===== config.mk =====
export PLATFORM = asap7
export DESIGN_NAME = btb_set_array_flat
export DESIGN_NICKNAME = d
export VERILOG_FILES = /design/src/rtl/btb_set_array_if.sv /design/src/rtl/btb_set_array.sv /design/src/flat_wrapper.sv
export SDC_FILE = /design/constraint.sdc
export NUM_CORES = 1
export LEC_CHECK = 0
export ABC_AREA = 0
export BUFFER_PORTS_ARGS = -buffer_cell BUFx3_ASAP7_75t_R
export CAP_MARGIN = 10
export CORE_MARGIN = 1
export CORE_UTILIZATION = 55
export CORNER = WC
export CTS_BUF_LIST = BUFx4_ASAP7_75t_R
export DETAILED_ROUTE_END_ITERATION = 7
export PLACE_DENSITY = 0.75
export SLEW_MARGIN = 40
export SYNTH_ARGS = -nofsm -noshare
export SYNTH_HDL_FRONTEND = slang
export SYNTH_SLANG_ARGS = --single-unit

===== constraint.sdc =====
# times in ps, capacitances in fF
create_clock -name clk -period 1142 [get_ports clk]
set_input_delay 57.1 -clock clk [delete_from_list [all_inputs] [get_ports clk]]
set_output_delay 57.1 -clock clk [all_outputs]
set_load 3 [all_outputs]

===== src/rtl/btb_set_array_if.sv =====
// Lookup/update/write bundle for btb_set_array.
// master: BTB lookup/update control. slave: the set array.
interface btb_set_array_if #(
    parameter int unsigned NUM_SETS  = 8,
    parameter int unsigned SET_WIDTH = 128
);
    localparam int unsigned IDX_W = $clog2(NUM_SETS);

    logic                 flush_req;
    logic [IDX_W-1:0]     read_index;
    logic [SET_WIDTH-1:0] read_set;
    logic [IDX_W-1:0]     update_index;
    logic [SET_WIDTH-1:0] update_set;
    logic                 write_enable;
    logic [IDX_W-1:0]     write_index;
    logic [SET_WIDTH-1:0] write_set;
    logic                 ready;
    logic                 read_parity_err;

    modport master (
        output flush_req, read_index, update_index, write_enable, write_index, write_set,
        input  read_set, update_set, ready, read_parity_err
    );

    modport slave (
        input  flush_req, read_index, update_index, write_enable, write_index, write_set,
        output read_set, update_set, ready, read_parity_err
    );
endinterface


===== src/rtl/btb_set_array.sv =====
// Parametrised BTB set storage with a self-clearing walker.
// Lookup port bypasses same-cycle writes; update port reads the array only.
// Optional per-set even parity: define BTB_SET_ARRAY_PARITY_EN.
module btb_set_array #(
    parameter int unsigned NUM_SETS  = 8,
    parameter int unsigned SET_WIDTH = 128
) (
    input  logic              clk,
    input  logic              rst,
    btb_set_array_if.slave    bus
);
    localparam int unsigned IDX_W = $clog2(NUM_SETS);
    localparam logic [IDX_W-1:0] LAST_IDX = IDX_W'(NUM_SETS - 1);

    typedef enum logic {StClear, StReady} state_e;

    state_e               state_q, state_d;
    logic [IDX_W-1:0]     clr_ptr_q, clr_ptr_d;
    logic [SET_WIDTH-1:0] mem_q [NUM_SETS];
    logic                 bypass;
`ifdef BTB_SET_ARRAY_PARITY_EN
    logic                 mem_par_q [NUM_SETS];
`endif

    // State register and clear pointer; reset restarts the walk from set 0.
    always_ff @(posedge clk) begin
        if (rst) begin
            state_q   <= StClear;
            clr_ptr_q <= '0;
        end else begin
            state_q   <= state_d;
            clr_ptr_q <= clr_ptr_d;
        end
    end

    // Next state: walk every set once, then serve until a flush.
    always_comb begin
        state_d   = state_q;
        clr_ptr_d = clr_ptr_q;
        unique case (state_q)
            StClear: begin
                clr_ptr_d = clr_ptr_q + 1'b1;
                if (clr_ptr_q == LAST_IDX) begin
                    state_d = StReady;
                end
            end
            StReady: begin
                if (bus.flush_req) begin
                    state_d   = StClear;
                    clr_ptr_d = '0;
                end
            end
            default: begin
                state_d   = StClear;
                clr_ptr_d = '0;
            end
        endcase
    end

    // Array writes: the walker owns the array while clearing, user writes are dropped.
    always_ff @(posedge clk) begin
        if (!rst) begin
            if (state_q == StClear) begin
                mem_q[clr_ptr_q] <= '0;
`ifdef BTB_SET_ARRAY_PARITY_EN
                mem_par_q[clr_ptr_q] <= 1'b0;
`endif
            end else if (bus.write_enable) begin
                mem_q[bus.write_index] <= bus.write_set;
`ifdef BTB_SET_ARRAY_PARITY_EN
                mem_par_q[bus.write_index] <= ^bus.write_set;
`endif
            end
        end
    end

    assign bypass = bus.write_enable && (bus.read_index == bus.write_index);

    // Outputs: everything reads as zero until the clear has finished.
    always_comb begin
        bus.ready           = 1'b0;
        bus.read_set        = '0;
        bus.update_set      = '0;
        bus.read_parity_err = 1'b0;
        if (state_q == StReady) begin
            bus.ready      = 1'b1;
            bus.read_set   = bypass ? bus.write_set : mem_q[bus.read_index];
            bus.update_set = mem_q[bus.update_index];
`ifdef BTB_SET_ARRAY_PARITY_EN
            bus.read_parity_err = !bypass &&
                ((^mem_q[bus.read_index]) != mem_par_q[bus.read_index]);
`endif
        end
    end
endmodule


===== src/flat_wrapper.sv =====
// flat-port wrapper written by rule: the top's interface ports become plain ports
module btb_set_array_flat 
#(
    parameter int unsigned NUM_SETS  = 8,
    parameter int unsigned SET_WIDTH = 128
)
  (clk, rst, bus_flush_req, bus_read_index, bus_update_index, bus_write_enable, bus_write_index, bus_write_set, bus_read_set, bus_update_set, bus_ready, bus_read_parity_err);
  btb_set_array_if #(.NUM_SETS(NUM_SETS), .SET_WIDTH(SET_WIDTH)) bus_i ();
  input  logic clk;
  input  logic rst;
  input wire logic [$bits(bus_i.flush_req)-1:0] bus_flush_req;
  input wire logic [$bits(bus_i.read_index)-1:0] bus_read_index;
  input wire logic [$bits(bus_i.update_index)-1:0] bus_update_index;
  input wire logic [$bits(bus_i.write_enable)-1:0] bus_write_enable;
  input wire logic [$bits(bus_i.write_index)-1:0] bus_write_index;
  input wire logic [$bits(bus_i.write_set)-1:0] bus_write_set;
  output wire logic [$bits(bus_i.read_set)-1:0] bus_read_set;
  output wire logic [$bits(bus_i.update_set)-1:0] bus_update_set;
  output wire logic [$bits(bus_i.ready)-1:0] bus_ready;
  output wire logic [$bits(bus_i.read_parity_err)-1:0] bus_read_parity_err;
  assign bus_i.flush_req = bus_flush_req;
  assign bus_i.read_index = bus_read_index;
  assign bus_i.update_index = bus_update_index;
  assign bus_i.write_enable = bus_write_enable;
  assign bus_i.write_index = bus_write_index;
  assign bus_i.write_set = bus_write_set;
  assign bus_read_set = bus_i.read_set;
  assign bus_update_set = bus_i.update_set;
  assign bus_ready = bus_i.ready;
  assign bus_read_parity_err = bus_i.read_parity_err;
  btb_set_array #(.NUM_SETS(NUM_SETS), .SET_WIDTH(SET_WIDTH)) u_core (.clk(clk), .rst(rst), .bus(bus_i));
endmodule

==> load_flow_metrics.sql, run 1 <==
INSERT INTO impl_metrics (metric_group, metric, value, unit) VALUES
('cts', 'worstSkewPairLatency', '198', 'ps'),
('finish', 'layout.cells.most_common_list', 'AO21x1, DFFHQNx1, NAND2x1, BUFx2, OA211x2', ''),
('worst_hold_path', 'min-delay-path-class', 'input pin to register', ''),
('drt', 'vias', '80000', ''),
('logic_synthesis', 'ys_types', '30', ''),
('cts', 'cts-root-buf', 'BUFx4', ''),
('setup_path', 'setup.worst_path.class', 'register to register', ''),
('drt', 'final_antenna_net_count', '0', ''),
('floorplanning', 'placeableCoreArea', '1640', 'um^2'),
('drt', 'dr.pass1.iters', '5', ''),
('setup_path', 'worst_setup_path_end_kind', 'register', ''),
('cts', 'cts.path.max_buffers', '3', ''),
('pwr', 'vdd.ir_drop.worst', '0.926', 'mV'),
('finish', 'layout.cells.non_filler', '9211', ''),
('timing', 'clock.fmax', '1.10', 'GHz'),
('cts', 'cts_tree', 'done', ''),
('global_routing', 'grt_usage', '17.6', '%'),
('finish', 'final_common_cell', 'AO21x1', ''),
('drt', 'routed_wire_length_per_instance', '3.00', 'um'),
('setup_path', 'timing.critical_path.fanout_max', '72', ''),
('drt', 'routed_wl', '27.7', 'mm'),
('timing', 'rsz_0062_raised_after_global_routing', 'no', ''),
('timing', 'report.final.hold_viol_count', '0', ''),
('floorplanning', 'die_w', '42.7', 'um'),
('floorplanning', 'fp.dieArea', '1820', 'um^2'),
('timing', 'worstMarginPinSlew', '210', 'ps'),
('timing', 'fin_crit', '906', 'ps'),
('timing', 'slew_viol_final', '0', ''),
('floorplanning', 'initial_core_utilization', '55.3', '%'),
('cts', 'postCtsResizedCells', '0', ''),
('drt', 'starting_drc_count_in_detailed_routing', '1879', ''),
('logic_synthesis', 'ys.warnings.count', '1', ''),
('cts', 'cts_sinks', '1028', ''),
('global_routing', 'grt_pass1_wl', '40.2', 'mm'),
('floorplanning', 'std_cell_rows', '150', ''),
('global_routing', 'largest_net_degree_at_the_start_of_global_routing', '79', ''),
('global_routing', 'grt_pass1_vias', '69600', ''),
('drt', 'route.detailed.drc', '0', ''),
('pwr', 'power-per-cell-area', '2290', 'nW/um^2'),
('finish', 'nets', '8837', ''),
('setup_path', 'timing.reg2reg.setup_slack', '236', 'ps'),
('placed_design', 'placed_cells_incl_taps', '8019', ''),
('timing', 'finalClockSkew', '15.2', 'ps'),
('placed_design', 'hpwl', '16.7', 'mm'),
('logic_synthesis', 'synthesis.area', '910', 'um^2'),
('finish', 'area_growth_syn_to_layout', '14.9', '%'),
('logic_synthesis', 'synth_nets', '8025', ''),
('finish', 'insertedDiodeCount', '0', ''),
('pwr', 'leakagePower', '15500', 'nW'),
('timing', 'hold_slack', '25.2', 'ps'),
('pwr', 'report.power.total', '0.00240', 'W'),
('logic_synthesis', 'synthesis.instances', '7884', ''),
('floorplanning', 'io_pins', '399', ''),
('timing', 'slew-limit-headroom', '34.3', '%'),
('logic_synthesis', 'yosys_register_bits', '1028', ''),
('finish', 'final_core_util', '63.5', '%'),
('setup_path', 'worstPathArrival', '1090', 'ps'),
('drt', 'avgViaCountPerCell', '8.68', ''),
('placed_design', 'gpl.final_weighted_congestion', '0.574', ''),
('timing', 'setup_total_negative_slack', '0', 'ps'),
('run_status', 'outcome', 'complete, no violations', ''),
('cts', 'clk_pin_slew_worst_setup_hold_paths', '28', 'ps'),
('cts', 'cts_htree_levels', '4', ''),
('setup_path', 'setup.worst_path.start_class', 'register', ''),
('cts', 'number_of_clock_buffers_inserted_by_tritoncts', '186', ''),
('global_routing', 'globalRouteOverflowTotal', '0', ''),
('timing', 'setup_violators_final', '0', ''),
('timing', 'timing.final.crit_share', '79.4', '%'),
('logic_synthesis', 'synth_seq_area_share', '33.0', '%'),
('finish', 'drive_gt1_share', '41.4', '%'),
('logic_synthesis', 'per_instance_average_area_after_synthesis', '0.115', 'um^2'),
('setup_path', 'worst-endpoint-required', '1325', 'ps'),
('flow_run', 'timing.max_cap.violations', '0', ''),
('floorplanning', 'floorplan.die.height', '42.7', 'um'),
('placed_design', 'buffers_on_ports', '397', '');
[cells by family (layout without fill, tap and decap cells)]
family	count (synthesis)	after routing	synth area share [%]
AOI/OAI and AO/OA	2826	2826	31.7
and+or+nand+nor	2601	2601	25.1
buffers and inverters	1424	2375	10.2
DFF	1028	1028	33.0
xor gates and xnor gates	4	4	0.0705
other	1	1	0.00481
[path summary, 6_finish.rpt]
kind | start | endpoint | cells past startpoint
worst max-delay path | u_core.state_q$_SDFF_PP0_ | u_core.mem_q[3][28]$_DFFE_PP_ | 10
worst min-delay path | bus_write_set[47] | u_core.mem_q[5][47]$_DFFE_PP_ | 8
worst min register to register | u_core.mem_q[3][81]$_DFFE_PP_ | u_core.mem_q[3][81]$_DFFE_PP_ | 1
worst max register to register | u_core.state_q$_SDFF_PP0_ | u_core.mem_q[3][28]$_DFFE_PP_ | 10
[where the power goes]
part           switching [W]  total (W)  internal (W)
sequential          0.000128    0.00116       0.00103
combinational       0.000240   0.000557      0.000305
clock               0.000326   0.000678      0.000352
total               0.000694    0.00240       0.00169
[critical path, stage by stage (launching register included)]
cell and delay [ps]:
DFFHQNx1 97, BUFx3 50, BUFx3 41, INVx6 64, AND3x2 135, OA21x2 131, BUFx6f 77, BUFx16f 49
BUFx2 121, OR3x1 60, OAI21x1 18
[routing by layer]
layer	up-vias	GRT usage (%)	wire length (um)
M1	28500	-	-
M6	7	0	4
M4	888	4.47	4730
M5	9	3.90	892
M2	42800	40.9	8640
M7	-	0.0761	16
M3	7763	36.6	13400
[state kept, by name, indices dropped and copies added, names as in the netlist]
signal	count
u_core.mem_q	1024
u_core.clr_ptr_q	3
u_core.state_q	1
[through the flow]
step	instance area [um^2]	setup WS (ps)
6_report	1040	236
5_1_grt	1040	235
4_1_cts	1030	238
3_5_place_dp	937	276
3_3_place_gp	900	274
2_1_floorplan	910	712
[synth_stat cells (all sizes together)]
master	number	share of area (%)
INV	528	2.5
AO32	2	0.026
AND3	388	3.7
OAI21	258	3.3
XNOR2	2	0.035
AO21	1278	12
OA21	387	4.3
OA211	772	9.9
XOR2	2	0.035
AND5	2	0.045
AND4	6	0.069
NOR3	1	0.018
DFFHQN	1028	33
OR5	2	0.026
AND2	514	4.9
OR3	517	5.0
OR2	1	0.0096
TIELO	1	0.0048
NAND2	905	8.7
NOR2	265	2.6
AOI21	129	1.7
BUF	896	7.6
[repair_timing]
action / in CTS / in global routing
endpoints found under the hold margin: 1028 / 10
hold buffers: 788 / 7
setup buffers: 0 / 0
[layout make-up]
type                            count  area [um^2]
Sequential cell                  1028          300
Clock inverter                     44         2.77
Tap cell                          376         11.0
Multi-Input combinational cell   5431          517
Timing Repair Buffer             1520          162
Inverter                          528         23.5
Tie cell                            1       0.0437
Fill cell                        8508          600
Clock buffer                      283         28.9
No activity file was read; power rests on OpenSTA's default activity.
==> inputs of run 2 (changes only) <==
--- a/config.mk
+++ b/config.mk
@@ -5,7 +5,7 @@
 export SDC_FILE = /design/constraint.sdc
 export NUM_CORES = 1
 export LEC_CHECK = 0
-export ABC_AREA = 0
+export ABC_AREA = 1
 export BUFFER_PORTS_ARGS = -buffer_cell BUFx3_ASAP7_75t_R
 export CAP_MARGIN = 10
 export CORE_MARGIN = 1
@@ -13,7 +13,7 @@
 export CORNER = WC
 export CTS_BUF_LIST = BUFx4_ASAP7_75t_R
 export DETAILED_ROUTE_END_ITERATION = 7
-export PLACE_DENSITY = 0.75
+export PLACE_DENSITY = 0.77
 export SLEW_MARGIN = 40
 export SYNTH_ARGS = -nofsm -noshare
 export SYNTH_HDL_FRONTEND = slang
==> constraint.sdc (replaced) <==
# times in ps, capacitances in fF
create_clock -name clk -period 805 [get_ports clk]
set_input_delay 40.25 -clock clk [delete_from_list [all_inputs] [get_ports clk]]
set_output_delay 40.25 -clock clk [all_outputs]
set_load 3 [all_outputs]
==> run 2 against run 1 <==
Compared with the run above: cell area is 21% higher; first-iteration DRC count shrank 10%; highest routed layer unchanged; combinational power increased by 9.2%; clock-buffer cell count is 7 lower; clock power grew 43%; largest power group unchanged.
==> load_flow_metrics.sql, run 2 <==
INSERT INTO impl_metrics (metric_group, metric, value, unit) VALUES
('timing', 'report.final.hold_viol_count', '0', ''),
('pwr', 'netSwitchingPower', '0.000867', 'W'),
('logic_synthesis', 'synthesis.instances', '9707', ''),
('setup_path', 'crit_path_max_delay_family', 'buffers and inverters', ''),
('finish', 'drive_gt1_share', '19.9', '%'),
('setup_path', 'worst_setup_path_end_kind', 'output port', ''),
('finish', 'nets', '10500', ''),
('finish', 'layout.cells.most_common_list', 'OAI21x1, AO21x1, NAND2x1, INVx1, NAND3x1', ''),
('floorplanning', 'initial_core_utilization', '55.3', '%'),
('timing', 'worst_slack', '44.6', 'ps'),
('drt', 'routed_wl', '30.7', 'mm'),
('floorplanning', 'fp.dieArea', '2310', 'um^2'),
('drt', 'dr.pass1.iters', '7', ''),
('timing', 'timing.final.crit_share', '94.5', '%'),
('floorplanning', 'die_w', '48.1', 'um'),
('timing', 'worstMarginPinSlew', '216', 'ps'),
('floorplanning', 'placeableCoreArea', '2110', 'um^2'),
('cts', 'cts_sinks', '1028', ''),
('setup_path', 'timing.critical_path.fanout_max', '37', ''),
('cts', 'clk_pin_slew_worst_setup_hold_paths', '28', 'ps'),
('finish', 'largest_register', 'u_core.mem_q', ''),
('logic_synthesis', 'synth_most_common_cell', 'OAI21x1', ''),
('setup_path', 'cp_slowest_cell', 'DFFHQNx2', ''),
('timing', 'fin_crit', '760', 'ps'),
('setup_path', 'setup.worst_path.class', 'register to output port', ''),
('timing', 'clock.fmax', '1.32', 'GHz'),
('global_routing', 'globalRouteOverflowTotal', '0', ''),
('logic_synthesis', 'per_instance_average_area_after_synthesis', '0.120', 'um^2'),
('flow_run', 'timing.max_cap.violations', '0', ''),
('logic_synthesis', 'netlist.top_cell.by_area', 'DFFHQNx1', ''),
('floorplanning', 'std_cell_rows', '170', ''),
('setup_path', 'timing.reg2reg.setup_slack', '82', 'ps'),
('drt', 'avgViaCountPerCell', '8.37', ''),
('pwr', 'clock_power_share', '34.9', '%'),
('cts', 'cts_htree_levels', '4', ''),
('drt', 'starting_drc_count_in_detailed_routing', '1688', ''),
('finish', 'layout.cells.non_filler', '10900', ''),
('run_status', 'outcome', 'complete, no violations', ''),
('pwr', 'power-per-cell-area', '2190', 'nW/um^2'),
('logic_synthesis', 'ys_types', '26', ''),
('drt', 'vias', '91500', ''),
('timing', 'slew_viol_final', '0', ''),
('timing', 'slew-limit-headroom', '32.5', '%'),
('placed_design', 'hpwl', '19.1', 'mm'),
('logic_synthesis', 'synth_seq_area_share', '25.7', '%'),
('finish', 'final_core_util', '59.9', '%'),
('setup_path', 'worstPathArrival', '720', 'ps'),
('floorplanning', 'floorplan.die.height', '48.1', 'um'),
('placed_design', 'buffers_on_ports', '397', ''),
('timing', 'setup_total_negative_slack', '0', 'ps'),
('logic_synthesis', 'postSynth.asyncResetShare', '0', '%'),
('pwr', 'vdd.ir_drop.worst', '1.00', 'mV'),
('worst_hold_path', 'min-delay-path-class', 'input pin to register', ''),
('cts', 'cts-root-buf', 'BUFx4', ''),
('pwr', 'power.combinational.fraction', '21.9', '%'),
('finish', 'post-route-cell-area', '1270', 'um^2'),
('pwr', 'leakagePower', '15100', 'nW'),
('cts', 'number_of_clock_buffers_inserted_by_tritoncts', '190', ''),
('setup_path', 'critical_path_cell_sequence', 'INVx6, BUFx5, BUFx6f, OAI21x1, AOI21x1, BUFx3', ''),
('drt', 'route.detailed.drc', '0', ''),
('logic_synthesis', 'synthTopCellsByCount', 'OAI21x1, AO21x1, NAND2x1', ''),
('drt', 'routed_wire_length_per_instance', '2.81', 'um'),
('logic_synthesis', 'synth.top_cell.area_share', '25.7', '%'),
('setup_path', 'setup.worst_path.start_class', 'register', ''),
('finish', 'final_common_cell', 'OAI21x1', ''),
('finish', 'insertedDiodeCount', '0', ''),
('finish', 'largest_reg_flops', '1024', ''),
('setup_path', 'timing.critical_path.buf_inv', '4', ''),
('cts', 'cts.path.max_buffers', '3', ''),
('global_routing', 'largest_net_degree_at_the_start_of_global_routing', '106', ''),
('global_routing', 'grt_pass1_wl', '46.2', 'mm'),
('floorplanning', 'io_pins', '399', ''),
('cts', 'worstSkewPairLatency', '205', 'ps'),
('pwr', 'sequential_cell_fraction_of_total_power', '43.2', '%'),
('finish', 'area_growth_syn_to_layout', '8.34', '%'),
('pwr', 'cell_internal_pwr', '0.00189', 'W'),
('drt', 'final_antenna_net_count', '0', ''),
('placed_design', 'placed_area', '1160', 'um^2'),
('global_routing', 'grt_pass1_vias', '84200', ''),
('global_routing', 'grt_usage', '15.5', '%'),
('setup_path', 'critical-path-max-stage-delay', '112', 'ps'),
('pwr', 'power.share.switching', '31.3', '%'),
('placed_design', 'gpl.final_weighted_congestion', '0.578', ''),
('logic_synthesis', 'synth_top_flop_cell', 'DFFHQNx1', ''),
('logic_synthesis', 'synthesis.area', '1170', 'um^2'),
('setup_path', 'worst-endpoint-required', '765', 'ps'),
('finish', 'reg.largest.list', 'u_core.mem_q x1024, u_core.clr_ptr_q x3, u_core.state_q x1', ''),
('logic_synthesis', 'yosys_register_bits', '1028', ''),
('logic_synthesis', 'ys.warnings.count', '1', ''),
('placed_design', 'placed_cells_incl_taps', '9848', ''),
('cts', 'cts_tree', 'done', ''),
('timing', 'rsz_0062_raised_after_global_routing', 'no', ''),
('placed_design', 'placement.setup.worst_slack', '123', 'ps'),
('timing', 'finalClockSkew', '15.1', 'ps'),
('timing', 'setup_violators_final', '0', ''),
('logic_synthesis', 'synth_top_cells_by_area', 'DFFHQNx1, OAI21x1, NAND3x1', ''),
('logic_synthesis', 'synth_nets', '9848', '');
==> run 2: changes by cell type after synthesis, sizes merged, moves of 322 or more <==
cell,change
OAI21,+1347
OA211,-770
NAND2,+388
AND2,-514
OR3,-517
INV,+514
AOI21,+322
NAND3,+1029
==> run 2: cells by family after synthesis <==
| family | share of synthesized area [%] |
|---|---|
| compound gates | 32.3 |
| simple gates | 29.1 |
| buf+inv | 13.0 |
| flops | 25.7 |
| xor+xnor | 0.0275 |
| other cells | 0.00374 |
==> run 2: final timing paths <==
path	endpoint	from	depth (start not counted)
worst min-delay path	u_core.mem_q[5][71]$_DFFE_PP_	bus_write_set[71]	8
worst max-delay path	bus_read_set[110]	u_core.state_q$_SDFF_PP0_	6
worst max register to register	u_core.mem_q[4][96]$_DFFE_PP_	u_core.state_q$_SDFF_PP0_	12
worst min register to register	u_core.mem_q[2][16]$_DFFE_PP_	u_core.mem_q[2][16]$_DFFE_PP_	3
==> run 2: layout make-up <==
class                           instances  area, um^2
Multi-Input combinational cell       6574         717
Sequential cell                      1028         300
Inverter                             1042        46.9
Fill cell                           10100         848
Timing Repair inverter                  1      0.0875
Clock buffer                          276        28.2
Tie cell                                1      0.0437
Timing Repair Buffer                 1531         158
Clock inverter                         52        3.40
Tap cell                              426        12.4
==> run 2: what timing repair did <==
item / 4_1_cts / 5_1_grt
resized for setup: 7 / 1
pin swaps: 0 / 0
setup endpoints to repair: 49 / 34
hold buffers: 655 / 22
hold endpoints to repair: 1028 / 49
setup buffers: 0 / 1
cloned: 0 / 1
==> run 2: power groups by stage <==
stage | Clock [W] | Combinational (W) | Sequential [W]
finish | 0.000967 | 0.000608 | 0.00120
global route | 0.00101 | 0.000623 | 0.00119
CTS | 0.000960 | 0.000573 | 0.00120
detailed placement | 0 | 0.000544 | 0.00124
global placement | 0 | 0.000513 | 0.00124
floorplan | 0 | 0.000478 | 0.00124
==> run 2: metrics by stage <==
step	power, W	hold slack [ps]
finish	0.00277	27.9
global route	0.00283	0.185
CTS	0.00273	0.147
detailed placement	0.00178	98.0
global placement	0.00175	97.0
floorplan	0.00172	56.7
==> run 2: metal layers <==
metal	vias to the layer above	track usage [%]	wire length (um)
M4	815	3.95	4780
M3	7612	33.3	15500
M6	6	0	7
M2	49600	35.0	9610
M7	-	0.0594	13
M1	33400	-	-
M5	12	2.79	777
==> run 2: tightest hold or removal path: stages <==
cell     delay, ps
BUFx2           23
BUFx2           27
BUFx3           26
BUFx2           27
AND3x1          23
BUFx2           47
NAND3x1         31
NAND2x1         15
==> inputs of run 3 (changes only) <==
--- a/config.mk
+++ b/config.mk
@@ -14,6 +14,7 @@
 export CTS_BUF_LIST = BUFx4_ASAP7_75t_R
 export DETAILED_ROUTE_END_ITERATION = 7
 export PLACE_DENSITY = 0.77
+export REMOVE_ABC_BUFFERS = 1
 export SLEW_MARGIN = 40
 export SYNTH_ARGS = -nofsm -noshare
 export SYNTH_HDL_FRONTEND = slang
==> run 3 against run 2 <==
Compared with the run above: cell area decreased by 0.18%; largest cell class unchanged; sequential share of layout area about the same; first-iteration DRC count decreased by 2.7%; power rose by 0.66%; sequential power about the same; die area unchanged; worst setup slack better by 4.6 ps; cell count up 0.16%; maximum frequency is 0.61% higher; critical endpoint is now bus_read_set[14]; critical path depth up 1; sequential cell count did not move.
==> load_flow_metrics.sql, run 3 (same netlist as run 2, synthesis figures left out) <==
INSERT INTO impl_metrics (metric_group, metric, value, unit) VALUES
('run_status', 'outcome', 'complete, no violations', ''),
('timing', 'setup_violators_final', '0', ''),
('floorplanning', 'io_pins', '399', ''),
('drt', 'avgViaCountPerCell', '8.39', ''),
('floorplanning', 'placeableCoreArea', '2110', 'um^2'),
('cts', 'cts_sinks', '1028', ''),
('cts', 'cts_setup_buffers', '0', ''),
('cts', 'cts-root-buf', 'BUFx4', ''),
('timing', 'worst_slack', '49.3', 'ps'),
('placed_design', 'placement.setup.worst_slack', '140', 'ps'),
('drt', 'routed_wire_length_per_instance', '2.80', 'um'),
('global_routing', 'grt_usage', '15.5', '%'),
('drt', 'vias', '91900', ''),
('floorplanning', 'std_cell_rows', '170', ''),
('floorplanning', 'floorplan.die.height', '48.1', 'um'),
('drt', 'starting_drc_count_in_detailed_routing', '1642', ''),
('floorplanning', 'fp.dieArea', '2310', 'um^2'),
('drt', 'final_antenna_net_count', '0', ''),
('global_routing', 'grt_pass1_vias', '83500', ''),
('finish', 'fillers', '10200', ''),
('placed_design', 'hpwl', '19.0', 'mm'),
('placed_design', 'buffers_on_ports', '397', ''),
('placed_design', 'placed_area', '1160', 'um^2'),
('finish', 'reg.largest.list', 'u_core.mem_q x1024, u_core.clr_ptr_q x3, u_core.state_q x1', ''),
('timing', 'fin_crit', '756', 'ps'),
('setup_path', 'worst-endpoint-required', '765', 'ps'),
('cts', 'cts.path.max_buffers', '3', ''),
('setup_path', 'timing.critical_path.fanout_max', '42', ''),
('cts', 'cts_htree_levels', '4', ''),
('worst_hold_path', 'min-delay-start', 'bus_write_set[53]', ''),
('finish', 'ff_latch_area', '300', 'um^2'),
('finish', 'insertedDiodeCount', '0', ''),
('global_routing', 'largest_net_degree_at_the_start_of_global_routing', '90', ''),
('setup_path', 'worstPathArrival', '716', 'ps'),
('finish', 'final_common_cell', 'OAI21x1', ''),
('setup_path', 'worst_r2r_path_depth', '12', ''),
('cts', 'cts_tree', 'done', ''),
('finish', 'area_growth_syn_to_layout', '8.15', '%'),
('finish', 'largest_register', 'u_core.mem_q', ''),
('pwr', 'report.power.total', '0.00279', 'W'),
('timing', 'setup_total_negative_slack', '0', 'ps'),
('finish', 'nets', '10500', ''),
('setup_path', 'regToRegEndpoint', 'u_core.mem_q[3][38]$_DFFE_PP_', ''),
('finish', 'largest_reg_flops', '1024', ''),
('pwr', 'vdd.ir_drop.worst', '1.10', 'mV'),
('drt', 'dr.pass1.iters', '7', ''),
('flow_run', 'timing.max_cap.violations', '0', ''),
('finish', 'drive_gt1_share', '20.0', '%'),
('setup_path', 'timing.reg2reg.setup_slack', '84', 'ps'),
('timing', 'report.final.hold_viol_count', '0', ''),
('timing', 'slew-limit-headroom', '35.4', '%'),
('worst_hold_path', 'worst_hold_path.num_cells', '8', ''),
('setup_path', 'critical_path.reg2reg.startpoint', 'u_core.state_q$_SDFF_PP0_', ''),
('floorplanning', 'initial_core_utilization', '55.3', '%'),
('setup_path', 'setup.worst_path.start_class', 'register', ''),
('finish', 'post-route-cell-area', '1260', 'um^2'),
('cts', 'worstSkewPairLatency', '208', 'ps'),
('placed_design', 'gpl.final_weighted_congestion', '0.576', ''),
('global_routing', 'globalRouteOverflowTotal', '0', ''),
('pwr', 'power-per-cell-area', '2210', 'nW/um^2'),
('global_routing', 'grt_pass1_wl', '46.1', 'mm'),
('setup_path', 'setup.worst_path.class', 'register to output port', ''),
('timing', 'clock.fmax', '1.32', 'GHz'),
('floorplanning', 'die_w', '48.1', 'um'),
('cts', 'number_of_clock_buffers_inserted_by_tritoncts', '189', ''),
('cts', 'clk_pin_slew_worst_setup_hold_paths', '28', 'ps'),
('timing', 'rsz_0062_raised_after_global_routing', 'no', ''),
('worst_hold_path', 'worst_hold_path.endpoint', 'u_core.mem_q[6][53]$_DFFE_PP_', ''),
('drt', 'route.detailed.drc', '0', ''),
('setup_path', 'worst_setup_path_end_kind', 'output port', ''),
('pwr', 'leakagePower', '15000', 'nW'),
('finish', 'layout.cells.most_common_list', 'OAI21x1, AO21x1, NAND2x1, INVx1, NAND3x1', ''),
('timing', 'timing.final.crit_share', '93.9', '%'),
('worst_hold_path', 'min-delay-path-class', 'input pin to register', ''),
('timing', 'worstMarginPinSlew', '207', 'ps'),
('finish', 'layout.cells.non_filler', '10900', ''),
('timing', 'finalClockSkew', '13.4', 'ps'),
('timing', 'slew_viol_final', '0', ''),
('placed_design', 'placed_cells_incl_taps', '9846', ''),
('finish', 'multi_input_area', '717', 'um^2'),
('drt', 'routed_wl', '30.7', 'mm');
==> run 3: cell count changes in the layout (fill, tap and decap cells not counted), moves of 3 or more <==
cell	before	now
BUFx6f	81	95
BUFx4	282	300
BUFx24	6	2
BUFx16f	72	68
BUFx12	28	12
BUFx3	470	456
INVx4	8	11
BUFx2	762	806
INVx2	44	24
==> run 3: worst max-delay path, cell delays in order (launching register included) <==
cell and delay, ps:
DFFHQNx1 104, INVx6 60, BUFx6f 61, BUFx12f 43
BUFx6f 80, OAI21x1 44, AOI21x1 26, BUFx3 37
==> run 3: layout make-up <==
cell class | instances | area share (%)
Clock buffer | 296 | 2.39
Tie cell | 1 | 0.00346
Tap cell | 426 | 0.983
Inverter | 1042 | 3.71
Clock inverter | 33 | 0.181
Multi-Input combinational cell | 6574 | 56.7
Sequential cell | 1028 | 23.7
Timing Repair Buffer | 1548 | 12.3
==> run 3: worst max-delay path by stage <==
stage	startpoint	endpoint	slack (ps)	cells after the start
final	u_core.state_q$_SDFF_PP0_	bus_read_set[14]	49	7
after global routing	u_core.state_q$_SDFF_PP0_	bus_read_set[14]	3	7
after CTS	u_core.state_q$_SDFF_PP0_	bus_update_set[54]	14	6
after detailed placement	u_core.state_q$_SDFF_PP0_	u_core.mem_q[0][51]$_DFFE_PP_	140	9
after global placement	u_core.state_q$_SDFF_PP0_	u_core.mem_q[3][114]$_DFFE_PP_	148	9
after floorplan	u_core.state_q$_SDFF_PP0_	u_core.mem_q[0][0]$_DFFE_PP_	-8116	6
==> run 3: stage by stage <==
step                      hold WS [ps]  util (%)
final                             27.5      59.8
after global routing            0.0343      59.8
after CTS                        0.302      58.7
after detailed placement          91.9      54.9
after global placement            92.1      54.0
after floorplan                   56.7         -
==> run 3: report_power, final <==
group / leakage [nW] / switching (W) / internal, W
combinational: 11900 / 0.000388 / 0.000199
clock: 521 / 0.000473 / 0.000520
sequential: 2570 / 0.00000111 / 0.00119
==> run 3: routing by layer <==
layer  track usage [%]  wire length [um]
M3                33.1             15500
M2                35.6              9670
M6                   0                 4
M4                3.57              4690
M7              0.0404                 9
M5                2.59               745
==> run 3: timing repair <==
action	in CTS	in global routing
endpoints found under the setup margin	21	1
gates resized for setup	3	1
hold endpoints to repair	1028	103
hold buffers	663	30
